Note: the PDK is modified. The flow below ran on ASAP7 with modified .lib files, in which the cells' delays, pin capacitances and power were randomly rescaled. The results are therefore not those of the original ASAP7. The other PDK files (.lef, .gds, wire RC) are unchanged.

### src/rtl/comp_csr_master.sv
// ---------------------------------------------------------------------------
// comp_csr_master
//
// Avalon-MM initiator that services the comparator CSR slave in hardware.
// It does two jobs:
//   * Pointer programming: on a cfg request it writes the task's end pointer
//     and then its start pointer into the comparator's pointer directories.
//   * Interrupt service: when irq is high it reads the exception, success and
//     fail registers, clears the exception register (which drops irq and
//     clears the vectors in the comparator) and reports the outcome on a
//     one-cycle result strobe.
//
// Ports
//   clk, reset_n      clock and synchronous active-low reset
//   cfg_valid/ready   pointer-config handshake (ready only in the accept cycle)
//   cfg_task/start/end task id and CRC RAM pointers to program
//   irq               comparator interrupt, level sensitive
//   av_*              Avalon-MM initiator port to the comparator CSR slave
//   res_valid         one-cycle strobe when a service completes
//   res_task/collision decoded exception register fields
//   res_succ/fail_vec success and fail register snapshots
//   err_timeout       sticky: a transfer was abandoned after a waitrequest stall
// ---------------------------------------------------------------------------
module comp_csr_master #(
    parameter int                ADDR_W     = 8,
    parameter int                DATA_W     = 32,
    parameter int                RAM_AW     = 10,
    parameter int                KEY_W      = 4,
    parameter logic [ADDR_W-1:0] EXC_OFF    = 8'h00,
    parameter logic [ADDR_W-1:0] SUCC_OFF   = 8'h01,
    parameter logic [ADDR_W-1:0] FAIL_OFF   = 8'h02,
    parameter logic [ADDR_W-1:0] START_BASE = 8'h10,
    parameter logic [ADDR_W-1:0] END_BASE   = 8'h20,
    parameter int                EXC_EX_BIT = 4,
    parameter int                TIMEOUT    = 255
) (
    input  logic                  clk,
    input  logic                  reset_n,
    input  logic                  cfg_valid,
    output logic                  cfg_ready,
    input  logic [KEY_W-1:0]      cfg_task,
    input  logic [RAM_AW-1:0]     cfg_start,
    input  logic [RAM_AW-1:0]     cfg_end,
    input  logic                  irq,
    output logic [ADDR_W-1:0]     av_address,
    output logic                  av_read,
    output logic                  av_write,
    output logic [DATA_W-1:0]     av_writedata,
    input  logic [DATA_W-1:0]     av_readdata,
    input  logic                  av_waitrequest,
    output logic                  res_valid,
    output logic [KEY_W-1:0]      res_task,
    output logic                  res_collision,
    output logic [2**KEY_W-1:0]   res_succ_vec,
    output logic [2**KEY_W-1:0]   res_fail_vec,
    output logic                  err_timeout
);

    localparam int NT    = 2**KEY_W;
    localparam int CNT_W = $clog2(TIMEOUT + 1);

    typedef enum logic [3:0] {
        S_IDLE,
        S_WR_END,
        S_WR_START,
        S_RD_EXC,
        S_RD_SUCC,
        S_RD_FAIL,
        S_WR_CLR,
        S_REPORT,
        S_GAP
    } state_t;

    state_t             state_q, state_d;

    // Set for the first cycle of a transfer state entered straight from a
    // completed transfer, so the strobes drop for one cycle between transfers.
    logic               bubble_q, bubble_d;

    logic [CNT_W-1:0]   wait_cnt_q, wait_cnt_d;
    logic               err_q, err_d;

    logic [KEY_W-1:0]   cfg_task_q, cfg_task_d;
    logic [RAM_AW-1:0]  cfg_start_q, cfg_start_d;
    logic [RAM_AW-1:0]  cfg_end_q, cfg_end_d;

    // Working copies of the registers read during a service. They are only
    // published to res_* once the clear write has completed, so an aborted
    // service never disturbs the previously reported result.
    logic [KEY_W-1:0]   exc_task_q, exc_task_d;
    logic               exc_coll_q, exc_coll_d;
    logic [NT-1:0]      succ_q, succ_d;
    logic [NT-1:0]      fail_q, fail_d;

    logic [KEY_W-1:0]   res_task_q, res_task_d;
    logic               res_coll_q, res_coll_d;
    logic [NT-1:0]      res_succ_q, res_succ_d;
    logic [NT-1:0]      res_fail_q, res_fail_d;

    logic               xfer_active;
    logic               xfer_done;
    logic               xfer_stall;
    logic               timeout_hit;

    // Only the low vector bits and the exception fields of the read data are
    // meaningful; the rest of the word is deliberately ignored.
    logic               readdata_unused;
    assign readdata_unused = ^av_readdata;

    assign xfer_done   = xfer_active && !av_waitrequest;
    assign xfer_stall  = xfer_active && av_waitrequest;
    // The counter holds the number of stall cycles already seen; the stall
    // that would bring it to TIMEOUT is the one that abandons the transfer.
    assign timeout_hit = xfer_stall && (wait_cnt_q == CNT_W'(TIMEOUT - 1));

    // -----------------------------------------------------------------------
    // State register
    // -----------------------------------------------------------------------
    always_ff @(posedge clk) begin
        if (!reset_n) begin
            state_q  <= S_IDLE;
            bubble_q <= 1'b0;
        end else begin
            state_q  <= state_d;
            bubble_q <= bubble_d;
        end
    end

    // -----------------------------------------------------------------------
    // Datapath registers
    // -----------------------------------------------------------------------
    always_ff @(posedge clk) begin
        if (!reset_n) begin
            wait_cnt_q  <= '0;
            err_q       <= 1'b0;
            cfg_task_q  <= '0;
            cfg_start_q <= '0;
            cfg_end_q   <= '0;
            exc_task_q  <= '0;
            exc_coll_q  <= 1'b0;
            succ_q      <= '0;
            fail_q      <= '0;
            res_task_q  <= '0;
            res_coll_q  <= 1'b0;
            res_succ_q  <= '0;
            res_fail_q  <= '0;
        end else begin
            wait_cnt_q  <= wait_cnt_d;
            err_q       <= err_d;
            cfg_task_q  <= cfg_task_d;
            cfg_start_q <= cfg_start_d;
            cfg_end_q   <= cfg_end_d;
            exc_task_q  <= exc_task_d;
            exc_coll_q  <= exc_coll_d;
            succ_q      <= succ_d;
            fail_q      <= fail_d;
            res_task_q  <= res_task_d;
            res_coll_q  <= res_coll_d;
            res_succ_q  <= res_succ_d;
            res_fail_q  <= res_fail_d;
        end
    end

    // -----------------------------------------------------------------------
    // Next-state and datapath update
    // -----------------------------------------------------------------------
    always_comb begin
        state_d     = state_q;
        bubble_d    = 1'b0;
        wait_cnt_d  = '0;
        err_d       = err_q;
        cfg_task_d  = cfg_task_q;
        cfg_start_d = cfg_start_q;
        cfg_end_d   = cfg_end_q;
        exc_task_d  = exc_task_q;
        exc_coll_d  = exc_coll_q;
        succ_d      = succ_q;
        fail_d      = fail_q;
        res_task_d  = res_task_q;
        res_coll_d  = res_coll_q;
        res_succ_d  = res_succ_q;
        res_fail_d  = res_fail_q;

        // Any cycle that is not a stall (including a completion) leaves the
        // counter at zero, so every new transfer starts counting from zero.
        if (xfer_stall) begin
            wait_cnt_d = wait_cnt_q + 1'b1;
        end

        unique case (state_q)
            S_IDLE: begin
                if (irq) begin
                    state_d = S_RD_EXC;
                end else if (cfg_valid) begin
                    cfg_task_d  = cfg_task;
                    cfg_start_d = cfg_start;
                    cfg_end_d   = cfg_end;
                    state_d     = S_WR_END;
                end
            end
            S_WR_END: begin
                if (xfer_done) begin
                    state_d  = S_WR_START;
                    bubble_d = 1'b1;
                end
            end
            S_WR_START: begin
                if (xfer_done) begin
                    state_d = S_GAP;
                end
            end
            S_RD_EXC: begin
                if (xfer_done) begin
                    exc_task_d = av_readdata[KEY_W-1:0];
                    exc_coll_d = av_readdata[EXC_EX_BIT];
                    state_d    = S_RD_SUCC;
                    bubble_d   = 1'b1;
                end
            end
            S_RD_SUCC: begin
                if (xfer_done) begin
                    succ_d   = av_readdata[NT-1:0];
                    state_d  = S_RD_FAIL;
                    bubble_d = 1'b1;
                end
            end
            S_RD_FAIL: begin
                if (xfer_done) begin
                    fail_d   = av_readdata[NT-1:0];
                    state_d  = S_WR_CLR;
                    bubble_d = 1'b1;
                end
            end
            S_WR_CLR: begin
                if (xfer_done) begin
                    res_task_d = exc_task_q;
                    res_coll_d = exc_coll_q;
                    res_succ_d = succ_q;
                    res_fail_d = fail_q;
                    state_d    = S_REPORT;
                end
            end
            S_REPORT: begin
                state_d = S_GAP;
            end
            S_GAP: begin
                state_d = S_IDLE;
            end
            default: begin
                state_d = S_IDLE;
            end
        endcase

        // Abandon whatever transfer is stuck; an accepted config or an
        // in-progress service is simply dropped.
        if (timeout_hit) begin
            state_d  = S_GAP;
            bubble_d = 1'b0;
            err_d    = 1'b1;
        end
    end

    // -----------------------------------------------------------------------
    // Outputs
    // -----------------------------------------------------------------------
    always_comb begin
        xfer_active  = 1'b0;
        av_read      = 1'b0;
        av_write     = 1'b0;
        av_address   = '0;
        av_writedata = '0;
        res_valid    = 1'b0;
        cfg_ready    = 1'b0;

        unique case (state_q)
            S_IDLE: begin
                cfg_ready = reset_n && !irq && cfg_valid;
            end
            S_WR_END: begin
                av_write     = !bubble_q;
                av_address   = END_BASE + ADDR_W'(cfg_task_q);
                av_writedata = DATA_W'(cfg_end_q);
            end
            S_WR_START: begin
                av_write     = !bubble_q;
                av_address   = START_BASE + ADDR_W'(cfg_task_q);
                av_writedata = DATA_W'(cfg_start_q);
            end
            S_RD_EXC: begin
                av_read    = !bubble_q;
                av_address = EXC_OFF;
            end
            S_RD_SUCC: begin
                av_read    = !bubble_q;
                av_address = SUCC_OFF;
            end
            S_RD_FAIL: begin
                av_read    = !bubble_q;
                av_address = FAIL_OFF;
            end
            S_WR_CLR: begin
                av_write     = !bubble_q;
                av_address   = EXC_OFF;
                av_writedata = '0;
            end
            S_REPORT: begin
                res_valid = 1'b1;
            end
            default: begin
            end
        endcase

        xfer_active = av_read || av_write;
    end

    assign res_task      = res_task_q;
    assign res_collision = res_coll_q;
    assign res_succ_vec  = res_succ_q;
    assign res_fail_vec  = res_fail_q;
    assign err_timeout   = err_q;

endmodule

### config.mk
export PLATFORM = asap7
export DESIGN_NAME = comp_csr_master
export DESIGN_NICKNAME = d
export VERILOG_FILES = /design/src/rtl/comp_csr_master.sv
export SDC_FILE = /design/constraint.sdc
export NUM_CORES = 1
export LEC_CHECK = 0
export BUFFER_PORTS_ARGS = -buffer_cell BUFx2_ASAP7_75t_R
export CAP_MARGIN = 20
export CORE_AREA = 1 1 13 16.2
export CORNER = WC
export DETAILED_ROUTE_END_ITERATION = 8
export DIE_AREA = 0 0 14 17.2
export MAX_ROUTING_LAYER = M5
export PLACE_DENSITY = 0.75
export SYNTH_ARGS = -nofsm -noshare
export SYNTH_HDL_FRONTEND = slang
export SYNTH_SLANG_ARGS = --single-unit
export WC_NLDM_LIB_FILES = /design/modified/asap7sc7p5t_AO_RVT_SS_nldm_211120.lib /design/modified/asap7sc7p5t_INVBUF_RVT_SS_nldm_220122.lib /design/modified/asap7sc7p5t_OA_RVT_SS_nldm_211120.lib /design/modified/asap7sc7p5t_SIMPLE_RVT_SS_nldm_211120.lib /design/modified/asap7sc7p5t_SEQ_RVT_SS_nldm_220123.lib
### constraint.sdc
# times in ps, capacitances in fF
create_clock -name clk -period 365 [get_ports clk]
set_clock_uncertainty 10 [all_clocks]
set_input_delay 0 -clock clk [delete_from_list [all_inputs] [get_ports clk]]
set_output_delay 0 -clock clk [all_outputs]
set_load 3 [all_outputs]
### asap7_excerpts/config.mk
# Excerpt of asap7/config.mk
# The design's config.mk overrides what is set with ?=.
export DONT_USE_CELLS          = *x1p*_ASAP7* *xp*_ASAP7*
export DONT_USE_CELLS          += SDF* ICG*
export MIN_ROUTING_LAYER       ?= M2
export MIN_CLK_ROUTING_LAYER   ?= M4
export MAX_ROUTING_LAYER       ?= M7
### asap7_excerpts/tech.lef
# Excerpt of asap7/lef/asap7_tech_1x_201209.lef
LAYER M2
  TYPE ROUTING ;
  DIRECTION HORIZONTAL ;
  WIDTH 0.018 ;
  PITCH 0.045 0.036 ;
END M2
LAYER M3
  TYPE ROUTING ;
  DIRECTION VERTICAL ;
  PITCH 0.036 ;
  WIDTH 0.018 ;
END M3
LAYER M4
  TYPE ROUTING ;
  DIRECTION HORIZONTAL ;
  PITCH 0.048 ;
  WIDTH 0.024 ;
END M4
LAYER M5
  TYPE ROUTING ;
  DIRECTION VERTICAL ;
  PITCH 0.048 ;
  WIDTH 0.024 ;
END M5
LAYER M6
  TYPE ROUTING ;
  DIRECTION HORIZONTAL ;
  PITCH 0.064 ;
  WIDTH 0.032 ;
END M6
LAYER M7
  TYPE ROUTING ;
  DIRECTION VERTICAL ;
  PITCH 0.064 ;
  WIDTH 0.032 ;
  TYPE ROUTING ;
  DIRECTION VERTICAL ;
END M7
# Excerpt of asap7/lef/asap7sc7p5t_28_R_1x_220121a.lef
SITE asap7sc7p5t
  CLASS CORE ;
  SIZE 0.054 BY 0.270 ;
END asap7sc7p5t
### asap7_excerpts/setRC.tcl
# Excerpt of asap7/setRC.tcl
# kohm/um and fF/um, for estimates until the routed wires are extracted.
set_layer_rc -layer M2 -resistance 4.62311E-02 -capacitance 1.84542E-01
set_layer_rc -layer M3 -resistance 3.63251E-02 -capacitance 1.53955E-01
set_layer_rc -layer M4 -resistance 2.03083E-02 -capacitance 1.89434E-01
set_layer_rc -layer M5 -resistance 1.93005E-02 -capacitance 1.71593E-01
set_layer_rc -layer M6 -resistance 1.18619E-02 -capacitance 1.76146E-01
set_layer_rc -layer M7 -resistance 1.25311E-02 -capacitance 1.47030E-01
set_wire_rc -signal -resistance 3.23151E-02 -capacitance 1.73323E-01
set_wire_rc -clock -resistance 5.13971E-02 -capacitance 1.44549E-01
### asap7_excerpts/modified/cells.lib
/* modified .lib (not the original values) */
/* Excerpt of the modified library that the flow read. Cells: for some kinds of gate, the type with
   the most total area after synthesis of the first run. It also covers part of the worst setup path
   after synthesis of the first run. Delay tables are given for some arcs of that path, cut to the
   rows and columns near its slews and loads. Where several tables fit an arc's edges, the slowest
   sets its delay; tables that set no delay on this path are left out. Further tables are examples,
   with their first few index points only. Units and nominal conditions, the same in each file, are
   given once. Everything else is left out. */
/* /design/modified/asap7sc7p5t_AO_RVT_SS_nldm_211120.lib (modified) */
library (asap7sc7p5t_AO_RVT_SS_nldm_211120) {
  delay_model : table_lookup;
  capacitive_load_unit (1,ff);
  leakage_power_unit : "1pW";
  time_unit : "1ps";
  voltage_unit : "1V";
  input_threshold_pct_fall : 50;
  input_threshold_pct_rise : 50;
  nom_voltage : 0.63;
  output_threshold_pct_fall : 50;
  output_threshold_pct_rise : 50;
  slew_lower_threshold_pct_fall : 10;
  slew_lower_threshold_pct_rise : 10;
  slew_upper_threshold_pct_fall : 90;
  slew_upper_threshold_pct_rise : 90;
  lu_table_template (delay_template_7x7_x1) {
    variable_1 : input_net_transition;
    variable_2 : total_output_net_capacitance;
  }
  cell (AO21x1_ASAP7_75t_R) {
    area : 0.08748;
    leakage_power () {
      value : 749.918;
    }
    pin (Y) {
      direction : output;
      function : "(A1 * A2) + (B)";
    }
    pin (A1) {
      direction : input;
      capacitance : 0.473346;
      rise_capacitance : 0.473346;
      fall_capacitance : 0.466495;
    }
    pin (A2) {
      direction : input;
      capacitance : 0.485992;
      rise_capacitance : 0.485773;
      fall_capacitance : 0.485992;
    }
    pin (B) {
      direction : input;
      capacitance : 0.48681;
      rise_capacitance : 0.483314;
      fall_capacitance : 0.48681;
    }
  }
  cell (AO32x1_ASAP7_75t_R) {
    area : 0.11664;
    pin (Y) {
      direction : output;
      function : "(A1 * A2 * A3) + (B1 * B2)";
      timing () {
        related_pin : "A3";
        timing_sense : positive_unate;
        timing_type : combinational;
        when : "(A1 * A2 * B1 * !B2)";
        cell_fall (delay_template_7x7_x1) {
          index_1 ("5, 10");
          index_2 ("0.72, 1.44");
          values ( \
            "43.604, 48.8044", \
            "45.0272, 50.226" \
          );
        }
      }
    }
    pin (A1) {
      direction : input;
      capacitance : 0.42962;
      rise_capacitance : 0.426978;
      fall_capacitance : 0.42962;
    }
    pin (A2) {
      direction : input;
      capacitance : 0.352226;
      rise_capacitance : 0.352226;
      fall_capacitance : 0.349758;
    }
    pin (A3) {
      direction : input;
      capacitance : 0.396662;
      rise_capacitance : 0.396662;
      fall_capacitance : 0.393147;
    }
    pin (B1) {
      direction : input;
      capacitance : 0.382161;
      rise_capacitance : 0.382161;
      fall_capacitance : 0.381944;
    }
    pin (B2) {
      direction : input;
      capacitance : 0.343246;
      rise_capacitance : 0.343246;
      fall_capacitance : 0.339392;
    }
  }
}
/* /design/modified/asap7sc7p5t_INVBUF_RVT_SS_nldm_220122.lib (modified) */
library (asap7sc7p5t_INVBUF_RVT_SS_nldm_211120) {
  lu_table_template (delay_template_7x7_x1) {
    variable_1 : input_net_transition;
    variable_2 : total_output_net_capacitance;
  }
  power_lut_template (power_template_7x7_x1) {
    variable_1 : input_transition_time;
    variable_2 : total_output_net_capacitance;
  }
  cell (BUFx2_ASAP7_75t_R) {
    area : 0.0729;
    leakage_power () {
      value : 848.655;
    }
    pin (Y) {
      direction : output;
      function : "A";
      internal_power () {
        related_pin : "A";
        rise_power (power_template_7x7_x1) {
          index_1 ("5, 10, 20");
          index_2 ("1.44, 2.88, 5.76");
          values ( \
            "0.176645, 0.184691, 0.190987", \
            "0.174203, 0.181979, 0.188343", \
            "0.16883, 0.175419, 0.182138" \
          );
        }
      }
    }
    pin (A) {
      direction : input;
      capacitance : 0.38494;
      rise_capacitance : 0.38494;
      fall_capacitance : 0.384845;
    }
  }
  cell (BUFx3_ASAP7_75t_R) {
    area : 0.08748;
    pin (Y) {
      direction : output;
      function : "A";
      timing () {
        related_pin : "A";
        timing_sense : positive_unate;
        timing_type : combinational;
        cell_fall (delay_template_7x7_x1) {
          index_1 ("5, 10, 20");
          index_2 ("1.44, 2.88, 5.76, 11.52");
          values ( \
            "12.906, 14.6578, 17.6028, 22.7871", \
            "13.7446, 15.5056, 18.4386, 23.6346", \
            "15.6449, 17.4077, 20.3478, 25.5482" \
          );
        }
      }
    }
    pin (A) {
      direction : input;
      capacitance : 0.446657;
      rise_capacitance : 0.446619;
      fall_capacitance : 0.446657;
    }
  }
  cell (INVx1_ASAP7_75t_R) {
    area : 0.04374;
    leakage_power () {
      value : 332.364;
    }
    pin (Y) {
      direction : output;
      function : "!A";
      timing () {
        related_pin : "A";
        timing_sense : negative_unate;
        timing_type : combinational;
        cell_rise (delay_template_7x7_x1) {
          index_1 ("5, 10");
          index_2 ("0.72, 1.44, 2.88");
          values ( \
            "7.05458, 10.3825, 16.9539", \
            "8.3109, 11.6618, 18.2407" \
          );
        }
      }
    }
    pin (A) {
      direction : input;
      capacitance : 0.491951;
      rise_capacitance : 0.491951;
      fall_capacitance : 0.491395;
    }
  }
}
/* /design/modified/asap7sc7p5t_OA_RVT_SS_nldm_211120.lib (modified) */
library (asap7sc7p5t_OA_RVT_SS_nldm_211120) {
  lu_table_template (delay_template_7x7_x1) {
    variable_1 : input_net_transition;
    variable_2 : total_output_net_capacitance;
  }
  power_lut_template (power_template_7x7_x1) {
    variable_1 : input_transition_time;
    variable_2 : total_output_net_capacitance;
  }
  cell (OA211x2_ASAP7_75t_R) {
    area : 0.11664;
    leakage_power () {
      value : 1728.43;
    }
    pin (Y) {
      direction : output;
      function : "(A1 * B * C) + (A2 * B * C)";
      internal_power () {
        related_pin : "C";
        when : "(!A1 * A2 * B)";
        rise_power (power_template_7x7_x1) {
          index_1 ("5, 10, 20");
          index_2 ("1.44, 2.88, 5.76");
          values ( \
            "0.285524, 0.293006, 0.303645", \
            "0.284181, 0.291686, 0.302423", \
            "0.281817, 0.289918, 0.300505" \
          );
        }
      }
    }
    pin (A1) {
      direction : input;
      capacitance : 0.371065;
      rise_capacitance : 0.369044;
      fall_capacitance : 0.371065;
    }
    pin (A2) {
      direction : input;
      capacitance : 0.39475;
      rise_capacitance : 0.39475;
      fall_capacitance : 0.394381;
    }
    pin (B) {
      direction : input;
      capacitance : 0.299252;
      rise_capacitance : 0.299252;
      fall_capacitance : 0.295147;
    }
    pin (C) {
      direction : input;
      capacitance : 0.307628;
      rise_capacitance : 0.307628;
      fall_capacitance : 0.301981;
    }
  }
  cell (OA21x2_ASAP7_75t_R) {
    area : 0.10206;
    pin (Y) {
      direction : output;
      function : "(A1 * B) + (A2 * B)";
      timing () {
        related_pin : "B";
        timing_sense : positive_unate;
        timing_type : combinational;
        when : "(A1 * !A2)";
        cell_fall (delay_template_7x7_x1) {
          index_1 ("10, 20, 40");
          index_2 ("1.44, 2.88, 5.76");
          values ( \
            "14.9201, 17.4325, 21.762", \
            "17.013, 19.528, 23.8635", \
            "20.8982, 23.4371, 27.8227" \
          );
        }
      }
    }
    pin (A1) {
      direction : input;
      capacitance : 0.420664;
      rise_capacitance : 0.416831;
      fall_capacitance : 0.420664;
    }
    pin (A2) {
      direction : input;
      capacitance : 0.445198;
      rise_capacitance : 0.445198;
      fall_capacitance : 0.444559;
    }
    pin (B) {
      direction : input;
      capacitance : 0.435919;
      rise_capacitance : 0.435919;
      fall_capacitance : 0.430949;
    }
  }
}
/* /design/modified/asap7sc7p5t_SIMPLE_RVT_SS_nldm_211120.lib (modified) */
library (asap7sc7p5t_SIMPLE_RVT_SS_nldm_211120) {
  lu_table_template (delay_template_7x7_x1) {
    variable_1 : input_net_transition;
    variable_2 : total_output_net_capacitance;
  }
  cell (AND3x1_ASAP7_75t_R) {
    area : 0.08748;
    leakage_power () {
      value : 784.056;
    }
    pin (Y) {
      direction : output;
      function : "(A * B * C)";
      timing () {
        related_pin : "B";
        timing_sense : positive_unate;
        timing_type : combinational;
        cell_rise (delay_template_7x7_x1) {
          index_1 ("10, 20");
          index_2 ("0.72, 1.44");
          values ( \
            "24.8035, 28.9897", \
            "26.5266, 30.6976" \
          );
        }
      }
    }
    pin (A) {
      direction : input;
      capacitance : 0.378581;
      rise_capacitance : 0.377462;
      fall_capacitance : 0.378581;
    }
    pin (B) {
      direction : input;
      capacitance : 0.352682;
      rise_capacitance : 0.352682;
      fall_capacitance : 0.346369;
    }
    pin (C) {
      direction : input;
      capacitance : 0.352137;
      rise_capacitance : 0.352137;
      fall_capacitance : 0.344604;
    }
  }
  cell (NAND2x1_ASAP7_75t_R) {
    area : 0.08748;
    leakage_power () {
      value : 550.746;
    }
    pin (Y) {
      direction : output;
      function : "(!A) + (!B)";
      timing () {
        related_pin : "B";
        timing_sense : negative_unate;
        timing_type : combinational;
        cell_rise (delay_template_7x7_x1) {
          index_1 ("10, 20, 40");
          index_2 ("0.72, 1.44");
          values ( \
            "12.1462, 16.4546", \
            "15.2668, 19.4181", \
            "20.1018, 25.5673" \
          );
        }
      }
    }
    pin (A) {
      direction : input;
      capacitance : 0.952646;
      rise_capacitance : 0.952646;
      fall_capacitance : 0.919193;
    }
    pin (B) {
      direction : input;
      capacitance : 0.952177;
      rise_capacitance : 0.952083;
      fall_capacitance : 0.952177;
    }
  }
  cell (NOR2x1_ASAP7_75t_R) {
    area : 0.08748;
    leakage_power () {
      value : 838.569;
    }
    pin (Y) {
      direction : output;
      function : "(!A * !B)";
      timing () {
        related_pin : "A";
        timing_sense : negative_unate;
        timing_type : combinational;
        cell_rise (delay_template_7x7_x1) {
          index_1 ("5, 10");
          index_2 ("0.72, 1.44, 2.88");
          values ( \
            "12.4108, 16.5494, 24.7362", \
            "13.8634, 18.0326, 26.2531" \
          );
        }
      }
    }
    pin (A) {
      direction : input;
      capacitance : 0.761566;
      rise_capacitance : 0.739605;
      fall_capacitance : 0.761566;
    }
    pin (B) {
      direction : input;
      capacitance : 0.77408;
      rise_capacitance : 0.77408;
      fall_capacitance : 0.772684;
    }
  }
  cell (OR3x1_ASAP7_75t_R) {
    area : 0.08748;
    leakage_power () {
      value : 925.34;
    }
    pin (Y) {
      direction : output;
      function : "(A) + (B) + (C)";
      timing () {
        related_pin : "C";
        timing_sense : positive_unate;
        timing_type : combinational;
        cell_fall (delay_template_7x7_x1) {
          index_1 ("5, 10");
          index_2 ("0.72, 1.44");
          values ( \
            "28.8995, 32.6007", \
            "29.6697, 33.3745" \
          );
        }
      }
    }
    pin (A) {
      direction : input;
      capacitance : 0.400901;
      rise_capacitance : 0.400901;
      fall_capacitance : 0.40036;
    }
    pin (B) {
      direction : input;
      capacitance : 0.372959;
      rise_capacitance : 0.368146;
      fall_capacitance : 0.372959;
    }
    pin (C) {
      direction : input;
      capacitance : 0.37334;
      rise_capacitance : 0.366818;
      fall_capacitance : 0.37334;
    }
  }
  cell (TIELOx1_ASAP7_75t_R) {
    area : 0.04374;
    leakage_power () {
      value : 1.28705;
    }
    pin (L) {
      direction : output;
      function : "0";
    }
  }
  cell (XNOR2x2_ASAP7_75t_R) {
    area : 0.16038;
    leakage_power () {
      value : 1705.58;
    }
    pin (Y) {
      direction : output;
      function : "(A * B) + (!A * !B)";
      timing () {
        related_pin : "A";
        timing_sense : positive_unate;
        timing_type : combinational;
        when : "B";
        cell_rise (delay_template_7x7_x1) {
          index_1 ("5, 10");
          index_2 ("1.44, 2.88, 5.76");
          values ( \
            "22.5581, 26.7212, 33.9144", \
            "23.4943, 27.6589, 34.8527" \
          );
        }
      }
    }
    pin (A) {
      direction : input;
      capacitance : 0.766862;
      rise_capacitance : 0.76617;
      fall_capacitance : 0.766862;
    }
    pin (B) {
      direction : input;
      capacitance : 0.729972;
      rise_capacitance : 0.729972;
      fall_capacitance : 0.657601;
    }
  }
}
/* /design/modified/asap7sc7p5t_SEQ_RVT_SS_nldm_220123.lib (modified) */
library (asap7sc7p5t_SEQ_RVT_SS_nldm_220123) {
  lu_table_template (delay_template_7x7) {
    variable_1 : input_net_transition;
    variable_2 : total_output_net_capacitance;
  }
  power_lut_template (passive_power_template_7x1) {
    variable_1 : input_transition_time;
  }
  cell (DFFHQNx1_ASAP7_75t_R) {
    area : 0.2916;
    leakage_power () {
      value : 1322.26;
    }
    pin (QN) {
      direction : output;
      function : "IQN";
      timing () {
        related_pin : "CLK";
        timing_sense : non_unate;
        timing_type : rising_edge;
        cell_fall (delay_template_7x7) {
          index_1 ("5, 10");
          index_2 ("1.44, 2.88, 5.76, 11.52");
          values ( \
            "55.6211, 65.0372, 78.7457, 101.209", \
            "56.9233, 66.3488, 80.0611, 102.521" \
          );
        }
      }
    }
    pin (CLK) {
      direction : input;
      capacitance : 0.406441;
      rise_capacitance : 0.406376;
      fall_capacitance : 0.406441;
      internal_power () {
        when : "(!D * !QN)";
        fall_power (passive_power_template_7x1) {
          index_1 ("5, 10, 20");
          values ( \
            "0.861987, 0.85797, 0.850145" \
          );
        }
      }
    }
    pin (D) {
      direction : input;
      capacitance : 0.477501;
      rise_capacitance : 0.477501;
      fall_capacitance : 0.471978;
    }
    ff (IQN,IQNN) {
      clocked_on : "CLK";
      next_state : "!D";
    }
  }
}
Results with the modified .lib:
==> Yosys cells after proc, flatten, opt, wreduce, memory -nomap -nowiden <==
Index checks and enable logic that the tools add are counted.
{ "classes": {"add_sub_neg": 3, "eq_ne": 22, "muxes": 17, "bitwise": 3, "n_reduce_logical": 23} }
{ "op_table": {"columns": ["op", "n"], "rows": [
  ["$mux W4", 9],
  ["$pmux W4 S8", 1],
  ["$pmux W7 S4", 1],
  ["$ne A3 B3 Y1 const B", 7],
  ["$pmux W10 S2", 1],
  ["$eq A4 B3 Y1 const B", 4],
  ["$reduce_and A7 Y1", 2],
  ["$ne A2 B2 Y1 const B", 6],
  ["$reduce_and A2 Y1", 5],
  ["$reduce_or A3 Y1", 3],
  ["$add A8 B1 Y8 const B", 1],
  ["$eq A4 B2 Y1 const B", 2],
  ["$eq A8 B8 Y1 const B", 1],
  ["$add A6 B4 Y7 const A", 1],
  ["$add A5 B4 Y6 const A", 1],
  ["$logic_and A1 B1 Y1", 5],
  ["$mux W1", 5],
  ["$eq A4 B1 Y1 const B", 1],
  ["$logic_not A4 Y1", 1],
  ["$ne A4 B4 Y1 const B", 1],
  ["$reduce_or A4 Y1", 1],
  ["$logic_not A1 Y1", 3],
  ["$not A1 Y1", 3],
  ["$reduce_and A3 Y1", 1],
  ["other kinds (2)", 2]
]} }
{ "word_totals": {"reg_bits": 112, "out_inout_bits": 82, "word_cells": 84} }

==> Longest topological paths before layout <==
Gate-level depths: netlist of the first run.
{ "depth": {"depth_word": 8, "ltp_mapped": 9} }

==> Least setup slack after synthesis of the first run <==
OpenSTA, ideal clock, no wires.
{ "synth_path": {"kind": "register -> register", "startpoint": "reg state_q[1]", "endpoint": "reg state_q[1]", "arrival_time_ps": 236.2, "slack_ps": 100.2, "path_stages_with_launch": 9, "path_buffers": 3, "synth_period_minus_slack_ps": 264.8, "path_cell_list": "DFFHQNx1 BUFx12f OR3x1 OA21x2 AO32x1 BUFx3 NAND2x1 AND3x1 BUFx6f"} }
{ "synth_between": {"elab_chain_len": 7, "word_cells_on_any_way": 26, "cone_classes": "14 x eq/ne; 3 x mux; 9 x reduce/logical"} }
{ "synth_lines": {"columns": ["item", "line", "text"], "rows": [
  ["start, declared", "74", "state_t state_q, state_d;"],
  ["start signal, assigned", "124", "state_q <= state_d;"],
  ["$eq A4 B3 Y1 (tied with other cells)", "190, 275", null],
  ["$reduce_or A3 Y1 (no line)", null, null],
  ["$mux W1", null, null],
  ["$logic_or A1 B1 Y1", "313", "xfer_active = av_read || av_write;"],
  ["$logic_and A1 B1 Y1, on equally long branches", "110, 111", null],
  ["$ne A2 B2 Y1 (no line) / $logic_and A1 B1 Y1 (equally long branches)", null, null],
  ["$reduce_and A7 Y1 (no line) / $reduce_or A2 Y1 (equally long branches)", null, null]
]} }
Parallel ways exist; a longest one is shown, timed or not.
A chain may end at the register's enable or synchronous reset.

==> Worst setup path in the final report of the first run <==
{ "layout_path": {"startpoint": "reg state_q[2]", "endpoint": "reg succ_q[11]"} }
{ "layout_between": {"elab_chain_len": 6, "word_cells_on_any_way": 13, "cone_classes": "6 x eq/ne; 2 x mux; 5 x reduce/logical"} }
{ "layout_lines": {"columns": ["item", "line", "text"], "rows": [
  ["$eq A4 B3 Y1 (tied with other cells)", "275", "unique case (state_q)"],
  ["$reduce_or A3 Y1 (no line)", null, null],
  ["$mux W1", null, null],
  ["$logic_or A1 B1 Y1", "313", null],
  ["$logic_and A1 B1 Y1", "110", "assign xfer_done = xfer_active && !av_waitrequest;"],
  ["$reduce_and A2 Y1 (no line) (*)", null, null],
  ["end signal, assigned", "155", "succ_q <= succ_d;"],
  ["end, declared", "92", "logic [NT-1:0] succ_q, succ_d;"]
]} }
Every way passes the cells marked *; elsewhere a longest branch is shown, timed or not.

==> Use of the excerpt's cells after synthesis of the first run <==
{ "synth_cell_usage": {"columns": ["cell", "n", "area_um2"], "rows": [
  ["DFFHQNx1", 112, 32.659],
  ["BUFx2", 170, 12.393],
  ["OA211x2", 100, 11.664],
  ["NAND2x1", 103, 9.010],
  ["INVx1", 87, 3.805],
  ["AND3x1", 13, 1.137],
  ["OR3x1", 9, 0.787],
  ["OA21x2", 7, 0.714],
  ["NOR2x1", 6, 0.525],
  ["AO21x1", 4, 0.350],
  ["BUFx3", 4, 0.350],
  ["XNOR2x2", 1, 0.160],
  ["AO32x1", 1, 0.117],
  ["TIELOx1", 1, 0.044],
  ["other types (15)", 42, 5.234],
  ["all cells", 660, 78.951]
]} }

==> Slew, load and delay along the worst setup path after synthesis of the first run <==
OpenSTA, ideal clock, no wires.
{ "synth_launch": {"kind": "register -> register", "launch_clock_arrival_ps": 0.0} }
{ "synth_path_arcs": {"columns": ["cell", "arc", "edges", "input_transition_ps", "load_fF", "cell_delay_ps"], "rows": [
  ["DFFHQNx1", "CLK to QN", "rise to fall", 0.0, 3.62, 67.2],
  ["BUFx12f", "A to Y", "fall to fall", 44.5, 5.40, 19.1],
  ["OR3x1", "C to Y", "fall to fall", 7.0, 0.43, 27.7],
  ["OA21x2", "B to Y", "fall to fall", 10.7, 1.12, 14.5],
  ["AO32x1", "A3 to Y", "fall to fall", 9.1, 0.45, 42.8],
  ["BUFx3", "A to Y", "fall to fall", 15.7, 3.74, 17.5],
  ["NAND2x1", "B to Y", "fall to rise", 10.4, 0.35, 10.1],
  ["AND3x1", "B to Y", "rise to rise", 13.4, 0.85, 26.2],
  ["BUFx6f", "A to Y", "rise to rise", 15.6, 0.48, 11.1]
]} }
{ "synth_path_end": {"arrival_time_ps": 236.2, "required_ps": 336.4, "slack_ps": 100.2} }

Results with the modified .lib:
==> results of run 1 <==
-- sequential cells by signal, indices dropped and copies added, names as in the netlist, 4 cells and up --
name / count
res_task: 4
res_succ_vec: 16
fail_q: 16
succ_q: 16
res_fail_vec: 16
exc_task_q: 4
wait_cnt_q: 8
cfg_task_q: 4
cfg_end_q: 10
cfg_start_q: 10
state_q: 4
-- stage by stage --
stage                     std cells  hold WS, ps
final                           904        -1.85
after global routing            904       -0.310
after floorplan                 683         5.56
after CTS                       889       0.0722
after detailed placement        729         16.6
after global placement          729         16.5
-- worst reg2reg max path: stages, from the launching register on --
cell	delay, ps
DFFHQNx1_ASAP7_75t_R	93
INVx2_ASAP7_75t_R	24
NAND2x1_ASAP7_75t_R	38
OR3x1_ASAP7_75t_R	50
BUFx6f_ASAP7_75t_R	32
NAND2x1_ASAP7_75t_R	18
OA211x2_ASAP7_75t_R	29
BUFx2_ASAP7_75t_R	14
-- area by class of cell --
class,instances,area share [%]
Timing Repair Buffer,270,21.8
Tie cell,24,1.15
Inverter,88,4.22
Tap cell,112,3.57
Clock buffer,10,1.29
Multi-Input combinational cell,282,31.6
Clock inverter,6,0.684
Sequential cell,112,35.7
-- layer usage --
metal  track usage, %  share of wire (%)  routed length (µm)  vias to the layer above
M2               16.3                 38                 573                     2816
M7                  -                  0                   0                        -
M5               3.00                5.1                  77                        0
M3               15.0                 49                 739                      301
M6                  -                  0                   0                        0
M4               2.23                7.4                 111                       82
M1                  -                  -                   -                     2227
-- logic make-up after synthesis --
kind of cell | count (synthesis) | synth area share [%]
simple gates | 151 | 17.1
compound gates | 129 | 19.2
other cells | 1 | 0.0554
xor+xnor | 2 | 0.406
buf+inv | 265 | 21.9
flops | 112 | 41.4
-- cells in the mapped netlist (2+ instances only) --
master / n
INVx1_ASAP7_75t_R: 87
OR2x2_ASAP7_75t_R: 7
AND3x1_ASAP7_75t_R: 13
AO21x1_ASAP7_75t_R: 4
AND2x2_ASAP7_75t_R: 3
BUFx3_ASAP7_75t_R: 4
OAI21x1_ASAP7_75t_R: 3
NOR2x1_ASAP7_75t_R: 6
BUFx12f_ASAP7_75t_R: 2
AOI21x1_ASAP7_75t_R: 3
OR3x1_ASAP7_75t_R: 9
OR4x1_ASAP7_75t_R: 5
DFFHQNx1_ASAP7_75t_R: 112
NAND2x1_ASAP7_75t_R: 103
BUFx2_ASAP7_75t_R: 170
OA211x2_ASAP7_75t_R: 100
NAND2x2_ASAP7_75t_R: 2
OA21x2_ASAP7_75t_R: 7
OAI22x1_ASAP7_75t_R: 10
-- how the worst min path moves through the flow --
stage | from | slack, ps | depth (start not counted) | to
floorplan | av_waitrequest | 6 | 2 | bubble_q$_SDFF_PP0_
global placement | cfg_end[4] | 16 | 2 | cfg_end_q[4]$_SDFFE_PN0P_
detailed placement | cfg_end[3] | 17 | 2 | cfg_end_q[3]$_SDFFE_PN0P_
CTS | cfg_end[0] | 0.07 | 5 | cfg_end_q[0]$_SDFFE_PN0P_
global route | reset_n | -0.3 | 4 | state_q[3]$_SDFFE_PN0P_
finish | reset_n | -2 | 4 | state_q[3]$_SDFFE_PN0P_
-- power by group through the flow --
| stage | Sequential [W] | Combinational, W | Clock [W] |
|---|---|---|---|
| 2_1_floorplan | 0.000664 | 0.000246 | 0 |
| 3_3_place_gp | 0.000672 | 0.000221 | 0 |
| 3_5_place_dp | 0.000673 | 0.000223 | 0 |
| 4_1_cts | 0.000654 | 0.000258 | 0.000166 |
| 5_1_grt | 0.000655 | 0.000272 | 0.000174 |
| 6_report | 0.000654 | 0.000262 | 0.000164 |
-- what timing repair did --
item,in CTS,in global routing
hold buffers,144,15
endpoints found under the hold margin,70,15
setup buffers,0,0
==> flow_summary.toml, run 1 <==
[yosys]
synth_ff_type = "DFFHQNx1_ASAP7_75t_R"
ys_async_sr_fraction_pct = 0
synthTopCellsByArea = "DFFHQNx1_ASAP7_75t_R 41%, BUFx2_ASAP7_75t_R 16%, OA211x2_ASAP7_75t_R 15%"
postSynthRegisterBits = 112
yosysTopAreaCellShare_pct = 41.4
avgSynthCellArea_um2 = 0.120
post_synth_instance_area_um2 = 79.0
yosys.cell_types.count = 29
syn-instance-count = 660
ys_warn_count = 1
synthDominantAreaCellType = "DFFHQNx1_ASAP7_75t_R"
ys_seq_area_share_pct = 41.4

[power_and_ir_drop]
leakagePower_nw = 678
comb_power_share_pct = 24.3
vdd.ir_drop.worst_mv = 3.32
pwr-share-clk_pct = 15.2
pwr_density_cell_mw_per_mm2 = 11800
switching_share_of_power_pct = 19.8
power.share.sequential_pct = 60.6
internal_power_w = 0.000866
report.power.total_w = 0.00108
power.switching_w = 0.000213

[critical_path]
critical_path_peak_fanout = 25
cpMostUsedCell = "NAND2x1_ASAP7_75t_R"
r2r-end = "succ_q[11]$_SDFFE_PN0P_"
timing.reg2reg.worst_path_depth = 7
crit_path_max_delay_cell_type = "DFFHQNx1_ASAP7_75t_R"
critical_path.cell_chain = "INVx2 -> NAND2x1 -> OR3x1 -> BUFx6f -> NAND2x1 -> OA211x2 -> BUFx2"
worst_path_max_stage_delay_ps = 93
critPathTopFamily = "simple AND/OR/NAND/NOR gates"
critical_path.startpoint_type = "register"
worstSetupPathDepth = 7
cp-startpoint = "state_q[2]$_SDFFE_PP0P_"
crit_end = "succ_q[11]$_SDFFE_PN0P_"
worst_path_required_ps = 399
critical_path_arrival_ps = 343
rr_startpoint = "state_q[2]$_SDFFE_PP0P_"
setup.worst_path.class = "reg2reg"
timing.critical_path.to_type = "register"
regToRegSetupSlack_ps = 56
crit_buf_inv = 3

[placement]
post-place-ws_ps = 57.7
io_buffers = 102
routability_cong = 0.609
post_dp_cell_area_um2 = 78.2
dp_hpwl_um = 957

[floorplan]
start_util_pct = 43.8
fp.dieArea_um2 = 241
fp.coreArea_um2 = 180
die_y_um = 17.2
top_level_pins = 143
num_rows = 56
die_width_um = 14

[timing]
fmax_ghz = 3.24
timing_worst_slew_pin_value_ps = 125
fin_setup_tns_ps = 0
slew_viol_final = 0
unrepaired_setup_endpoints_after_global_routing = "false"
worst_slack_ps = 56.0
slew_headroom_pct = 60.8
finalHoldViolCount = 1
setup_viol = 0
final_period_minus_worst_setup_slack_ps = 309
whs_ps = -1.85
period_share_pct = 84.7

[clocking]
cts.path.max_buffers = 2
postCtsResizedCells = 0
cts_tree = "done"
clkLatencyLatePin_ps = 47
cts.sink_count = 112
cts_max_level = 3
clk_pin_slew_worst_paths_ps = 26
cts_root_buffer = "BUFx4_ASAP7_75t_R"
cts-buffers-inserted = 9

[grt]
grt_max_degree = 76
grt_pass1_wl_um = 2380
gr-total-overflow = 0
grt_pass1_vias = 5201
gr-usage-all-layers_pct = 9.73

[final_layout]
fin_nets = 848
fraction_of_final_layout_cells_sized_beyond_drive_strength_1_pct = 51.5
filler_cell_count = 879
postLayoutCoreUtil_pct = 50.8
seq_area_um2 = 32.7
cell_area_after_layout_um2 = 91.6
multi_input_combinational_cell_area_um2 = 29.0
area_growth_pct = 16.0
insertedDiodeCount = 0
final_common_cell = "BUFx2_ASAP7_75t_R"
top_library_cells_by_usage_in_the_layout_fill_and_taps_aside = "261 x BUFx2_ASAP7_75t_R, 112 x DFFHQNx1_ASAP7_75t_R, 103 x NAND2x1_ASAP7_75t_R"

[routing]
detailedRoute.firstPassIterationCount = 4
route.vias.total = 5426
detail-route-antenna-nets = 0
post_detailed_route_via_to_cell_ratio = 6.00
post_drt_wl_per_cell_um = 1.66
post_detailed_routing_wire_length_um = 1500
drt-initial-drc-count = 158
remaining_drc_errors = 0

[worst_hold_path]
min_path_type = "in2reg"

[run_status]
run_status = "finished, violations left"
failing_checks = "hold timing"

[run]
maxCapViolations = 0
No activity file was read; power rests on OpenSTA's default activity.
==> run 2: changes to the inputs <==
--- a/config.mk
+++ b/config.mk
@@ -12,7 +12,7 @@
 export DETAILED_ROUTE_END_ITERATION = 8
 export DIE_AREA = 0 0 14 17.2
 export MAX_ROUTING_LAYER = M5
-export PLACE_DENSITY = 0.75
+export PLACE_DENSITY = 0.77
 export SYNTH_ARGS = -nofsm -noshare
 export SYNTH_HDL_FRONTEND = slang
 export SYNTH_SLANG_ARGS = --single-unit
==> constraint.sdc (replaced) <==
# times in ps, capacitances in fF
create_clock -name clk -period 266 [get_ports clk]
set_clock_uncertainty 10 [all_clocks]
set_input_delay 0 -clock clk [delete_from_list [all_inputs] [get_ports clk]]
set_output_delay 0 -clock clk [all_outputs]
set_load 3 [all_outputs]
Results with the modified .lib:
==> run 2 against run 1 <==
The flow now finishes without violations. Core utilization rose by 0.50 points. Largest power group unchanged. Clock-buffer cell count is 1 lower. Via count increased by 0.59%. Critical path type unchanged. Highest routed layer unchanged. Final area rose by 0.99%.
==> flow_summary.toml, run 2 (synthesized netlist as in run 1, its figures left out) <==
[run_status]
run_status = "complete, no violations"

[critical_path]
cpMostUsedCell = "NAND2x1_ASAP7_75t_R"
critical_path_peak_fanout = 17
critical_path_arrival_ps = 301
setup.worst_path.class = "reg2reg"
worst_path_max_stage_delay_ps = 57
timing.critical_path.to_type = "register"
crit_path_max_delay_cell_type = "DFFHQNx1_ASAP7_75t_R"
critical_path.startpoint_type = "register"
worst_path_required_ps = 301
regToRegSetupSlack_ps = 0.06
critical_path.cell_chain = "BUFx3 -> NAND2x2 -> NOR3x1 -> NAND2x1 -> BUFx6f -> NAND2x1 -> OA211x2 -> BUFx2"

[timing]
whs_ps = 3.17
timing_worst_slew_pin_value_ps = 112
fin_setup_tns_ps = 0
unrepaired_setup_endpoints_after_global_routing = "true"
final_period_minus_worst_setup_slack_ps = 266
slew_headroom_pct = 65.0
period_share_pct = 100
setup_viol = 0
worst_slack_ps = 0.0577
fmax_ghz = 3.76
finalHoldViolCount = 0
slew_viol_final = 0

[clocking]
cts.sink_count = 112
cts_max_level = 3
clk_pin_slew_worst_paths_ps = 24
cts.path.max_buffers = 2
cts_tree = "done"
cts_root_buffer = "BUFx4_ASAP7_75t_R"
clkLatencyLatePin_ps = 47
cts-buffers-inserted = 9

[grt]
grt_max_degree = 80
gr-total-overflow = 0
gr-usage-all-layers_pct = 9.94
grt_pass1_wl_um = 2400
grt_pass1_vias = 5182

[floorplan]
fp.coreArea_um2 = 180
num_rows = 56
fp.dieArea_um2 = 241
die_y_um = 17.2
top_level_pins = 143
start_util_pct = 43.8
die_width_um = 14

[routing]
remaining_drc_errors = 0
detail-route-antenna-nets = 0
detailedRoute.firstPassIterationCount = 4
post_detailed_routing_wire_length_um = 1500
drt-initial-drc-count = 136
post_detailed_route_via_to_cell_ratio = 6.00
route.vias.total = 5458
post_drt_wl_per_cell_um = 1.65

[final_layout]
cell_area_after_layout_um2 = 92.5
insertedDiodeCount = 0
area_growth_pct = 17.2
fraction_of_final_layout_cells_sized_beyond_drive_strength_1_pct = 52.0
postLayoutCoreUtil_pct = 51.3
fin_nets = 856
top_library_cells_by_usage_in_the_layout_fill_and_taps_aside = "251 x BUFx2_ASAP7_75t_R, 112 x DFFHQNx1_ASAP7_75t_R, 103 x NAND2x1_ASAP7_75t_R"
final_common_cell = "BUFx2_ASAP7_75t_R"

[power_and_ir_drop]
vdd.ir_drop.worst_mv = 4.50
leakagePower_nw = 690
pwr_density_cell_mw_per_mm2 = 16100

[placement]
post-place-ws_ps = -4.99
io_buffers = 102
post_dp_cell_area_um2 = 79.7
routability_cong = 0.601
dp_hpwl_um = 934

[worst_hold_path]
min_path_type = "in2reg"

[run]
maxCapViolations = 0
==> run 2: cell types whose count changed in the layout (fill, tap and decap cells not counted), moves of 2 or more <==
| cell | previous run | this run |
|---|---|---|
| BUFx6f_ASAP7_75t_R | 3 | 8 |
| INVx6_ASAP7_75t_R | 2 | 0 |
| BUFx3_ASAP7_75t_R | 6 | 19 |
| BUFx2_ASAP7_75t_R | 261 | 251 |
==> run 2: layer usage <==
layer | vias to the layer above | global-route usage [%] | routed length (µm)
M7 | - | - | 0
M6 | 0 | - | 0
M5 | 0 | 3.69 | 80
M4 | 92 | 1.76 | 105
M3 | 293 | 15.3 | 739
M2 | 2832 | 16.6 | 574
M1 | 2241 | - | -
==> run 2: worst paths after layout <==
kind                            cells past startpoint                          end                      from
worst max register to register                      8  cfg_start_q[1]$_SDFFE_PN0P_   state_q[1]$_SDFFE_PP0P_
worst min register to register                      2     err_timeout$_SDFFE_PN0P_  err_timeout$_SDFFE_PN0P_
worst max-delay path                                8  cfg_start_q[1]$_SDFFE_PN0P_   state_q[1]$_SDFFE_PP0P_
worst min-delay path                                5  cfg_start_q[4]$_SDFFE_PN0P_              cfg_start[4]
==> run 2: final cells by class <==
| class | count | area, µm² |
|---|---|---|
| timing repair buffer | 278 | 21.1 |
| sequential | 112 | 32.7 |
| fill | 920 | 87.9 |
| inverter | 88 | 3.88 |
| tie | 24 | 1.05 |
| clock buffer | 9 | 0.919 |
| tap | 112 | 3.27 |
| multi-input combinational | 282 | 29.0 |
| clock inverter | 5 | 0.642 |
==> run 2: power breakdown <==
| group | internal [W] | leakage (nW) | switching (W) |
|---|---|---|---|
| Clock | 0.0000748 | 9.90 | 0.000117 |
| Combinational | 0.000258 | 560 | 0.000152 |
| Sequential | 0.000864 | 120 | 0.0000214 |
| Total | 0.00120 | 690 | 0.000290 |
==> run 2: worst max-delay path: cells and delay by family (launching register included) <==
kind                   cells  cell delay (ps)
AO/OA/AOI/OAI              1               30
flip-flops                 1               57
AND/OR/NAND/NOR            4              100
buffers and inverters      3               62
==> run 2: through the flow <==
stage	cells	total power [W]
after floorplan	683	0.00125
after CTS	902	0.00148
after global placement	743	0.00125
after detailed placement	743	0.00126
final	910	0.00149
after global routing	910	0.00152
==> run 2: what timing repair did <==
action / CTS / global route
pin swaps: 1 / 2
resized for setup: 0 / 1
setup buffers: 2 / 2
gates cloned: 0 / 0
setup endpoints to repair: 2 / 27
hold endpoints to repair: 70 / 6
hold buffers: 143 / 6
==> run 3: changes to the inputs <==
--- a/config.mk
+++ b/config.mk
@@ -5,14 +5,15 @@
 export SDC_FILE = /design/constraint.sdc
 export NUM_CORES = 1
 export LEC_CHECK = 0
+export ABC_AREA = 1
 export BUFFER_PORTS_ARGS = -buffer_cell BUFx2_ASAP7_75t_R
 export CAP_MARGIN = 20
-export CORE_AREA = 1 1 13 16.2
+export CORE_AREA = 1 1 13.6 16.9
 export CORNER = WC
 export DETAILED_ROUTE_END_ITERATION = 8
-export DIE_AREA = 0 0 14 17.2
+export DIE_AREA = 0 0 14.6 17.9
 export MAX_ROUTING_LAYER = M5
-export PLACE_DENSITY = 0.77
+export PLACE_DENSITY = 0.76
 export SYNTH_ARGS = -nofsm -noshare
 export SYNTH_HDL_FRONTEND = slang
 export SYNTH_SLANG_ARGS = --single-unit
Results with the modified .lib:
==> run 3 against run 2 <==
Clock-buffer cell count unchanged. Register-to-register slack better by 7 ps. First-iteration DRC count decreased by 38%. Global-route usage grew 1.6 points. Non-clock buffer count increased by 16. Area after synthesis rose by 9.9%. Flip-flop and latch count stayed put. Die area increased by 8.5%. Critical path type is now reg2out.
==> flow_summary.toml, run 3 <==
[floorplan]
start_util_pct = 44.2
fp.dieArea_um2 = 261
fp.coreArea_um2 = 196
die_y_um = 17.9
die_width_um = 14.6
num_rows = 58
top_level_pins = 143

[grt]
grt_pass1_wl_um = 3000
grt_pass1_vias = 6420
grt_max_degree = 75
gr-usage-all-layers_pct = 11.5
gr-total-overflow = 0

[power_and_ir_drop]
pwr-share-clk_pct = 12.1
vdd.ir_drop.worst_mv = 5.49
internal_power_w = 0.00127
switching_share_of_power_pct = 23.8
power.switching_w = 0.000396
pwr_density_cell_mw_per_mm2 = 15100
leakagePower_nw = 778
power.share.sequential_pct = 52.0
comb_power_share_pct = 36.0

[final_layout]
insertedDiodeCount = 0
postLayoutCoreUtil_pct = 56.3
fraction_of_final_layout_cells_sized_beyond_drive_strength_1_pct = 40.9
final_common_cell = "BUFx2_ASAP7_75t_R"
fin_nets = 1041
cell_area_after_layout_um2 = 111
area_growth_pct = 27.4
top_library_cells_by_usage_in_the_layout_fill_and_taps_aside = "244 x BUFx2_ASAP7_75t_R, 172 x INVx1_ASAP7_75t_R, 112 x DFFHQNx1_ASAP7_75t_R"

[routing]
post_detailed_route_via_to_cell_ratio = 5.97
post_drt_wl_per_cell_um = 1.72
remaining_drc_errors = 0
drt-initial-drc-count = 84
post_detailed_routing_wire_length_um = 1890
detailedRoute.firstPassIterationCount = 4
detail-route-antenna-nets = 0
route.vias.total = 6562

[timing]
slew_viol_final = 0
timing_worst_slew_pin_value_ps = 109
period_share_pct = 98.7
final_period_minus_worst_setup_slack_ps = 263
finalHoldViolCount = 0
fmax_ghz = 3.81
slew_headroom_pct = 65.9
fin_setup_tns_ps = 0
unrepaired_setup_endpoints_after_global_routing = "true"
setup_viol = 0

[yosys]
synthTopCellsByArea = "DFFHQNx1_ASAP7_75t_R 38%, OAI21x1_ASAP7_75t_R 15%, AND4x1_ASAP7_75t_R 9.4%"
post_synth_instance_area_um2 = 86.8
synth-compound-area-share_pct = 20.8
synth.cells.most_frequent = "174 x INVx1_ASAP7_75t_R, 112 x DFFHQNx1_ASAP7_75t_R, 111 x OAI21x1_ASAP7_75t_R"
avgSynthCellArea_um2 = 0.119
syn-instance-count = 731
synth_simple_gate_area_share_pct = 24.8
postSynthRegisterBits = 112
yosysTopAreaCellShare_pct = 37.6
ys_warn_count = 1
synth-adder-area-share_pct = 0
yosys.cell_types.count = 30
synthDominantAreaCellType = "DFFHQNx1_ASAP7_75t_R"
synth_ff_type = "DFFHQNx1_ASAP7_75t_R"
ys_async_sr_fraction_pct = 0
dominant_combinational_cell_family_by_area_after_synthesis = "simple AND/OR/NAND/NOR gates"
yosys.area_share.xor_xnor_pct = 0.554
ys_seq_area_share_pct = 37.6
synth.most_common_cell = "INVx1_ASAP7_75t_R"

[clocking]
cts_root_buffer = "BUFx4_ASAP7_75t_R"
clkLatencyLatePin_ps = 47
clk_pin_slew_worst_paths_ps = 24
cts.path.max_buffers = 2
cts_max_level = 3
cts_tree = "done"
cts-buffers-inserted = 9
cts.sink_count = 112

[critical_path]
critical_path.startpoint_type = "register"
critical_path.cell_chain = "BUFx3 -> INVx5 -> NAND2x2 -> NOR2x2 -> BUFx4f -> AO22x1 -> BUFx2"
worst_path_max_stage_delay_ps = 57
worst_path_required_ps = 256
critPathTopFamily = "buffers and inverters"
crit_buf_inv = 4
crit_path_max_delay_cell_type = "DFFHQNx1_ASAP7_75t_R"
critical_path_peak_fanout = 12
setup.worst_path.class = "reg2out"
critical_path_arrival_ps = 253
timing.critical_path.to_type = "output pin"

[placement]
dp_hpwl_um = 1160
post_dp_cell_area_um2 = 95.3
routability_cong = 0.561
io_buffers = 102

[worst_hold_path]
min_path_type = "in2reg"

[run]
maxCapViolations = 0

[run_status]
run_status = "complete, no violations"
## run 3: power by group through the flow
stage / clock [W] / combinational [W] / sequential [W]
after floorplan: 0 / 0.000412 / 0.000895
after global placement: 0 / 0.000451 / 0.000893
after global routing: 0.000216 / 0.000624 / 0.000867
after detailed placement: 0 / 0.000453 / 0.000893
after CTS: 0.000204 / 0.000544 / 0.000866
final: 0.000202 / 0.000599 / 0.000866
## run 3: cell families after synthesis
logic type	Yosys count
buf+inv	258
xor+xnor	3
compound gates	156
flops	112
simple gates	201
other cells	1
## run 3: path summary, 6_finish.rpt
path                            startpoint                          to  slack (ps)  cells past startpoint
hold reg to reg   err_timeout$_SDFFE_PN0P_    err_timeout$_SDFFE_PN0P_          50                      3
hold / removal             av_readdata[15]     succ_q[15]$_SDFFE_PN0P_           1                      5
setup reg to reg   state_q[0]$_SDFFE_PP0P_  res_collision$_SDFFE_PN0P_           7                     11
setup / recovery   state_q[0]$_SDFFE_PP0P_             av_writedata[6]           3                      7
## run 3: area by class of cell
cell class / count / area [µm²]
Fill cell: 937 / 85.6
Multi-Input combinational cell: 360 / 40.7
Sequential cell: 112 / 32.7
Timing Repair Buffer: 294 / 23.0
Inverter: 179 / 8.11
Tap cell: 116 / 3.38
Tie cell: 24 / 1.05
Clock buffer: 9 / 0.919
Clock inverter: 6 / 0.758
## run 3: layer usage
layer | vias to the layer above | track usage (%) | wire, µm
M1 | 2757 | - | -
M2 | 3394 | 17.8 | 640
M3 | 328 | 19.8 | 1030
M4 | 83 | 2.25 | 138
M5 | 0 | 2.81 | 79
M6 | 0 | - | 0
M7 | - | - | 0
## run 3: worst register-to-register path: cells and delay by family, from the launching register on
family	cells	stage delay (ps)
AO/OA/AOI/OAI	3	43
AND/OR/NAND/NOR	2	29
flip-flops	1	57
buffers and inverters	5	70
XOR/XNOR	1	37
## run 3: what timing repair did
| item | in CTS | in global routing |
|---|---|---|
| hold buffers | 145 | 1 |
| setup buffers | 9 | 9 |
| pin swaps | 7 | 8 |
| resized for setup | 8 | 29 |
| cloned | 0 | 2 |
| setup endpoints to repair | 15 | 85 |
| hold endpoints to repair | 78 | 1 |
## run 3: per-stage QoR
| step | hold WS, ps | std cells | setup slack, ps | power (W) |
|---|---|---|---|---|
| floorplan | -10.2 | 754 | -19.9 | 0.00131 |
| global placement | 3.10 | 919 | 8.14 | 0.00134 |
| detailed placement | 3.59 | 919 | 4.49 | 0.00135 |
| CTS | 0.0632 | 1088 | 0.262 | 0.00161 |
| global route | 0.682 | 1100 | -8.01 | 0.00171 |
| finish | 1.13 | 1100 | 3.46 | 0.00167 |
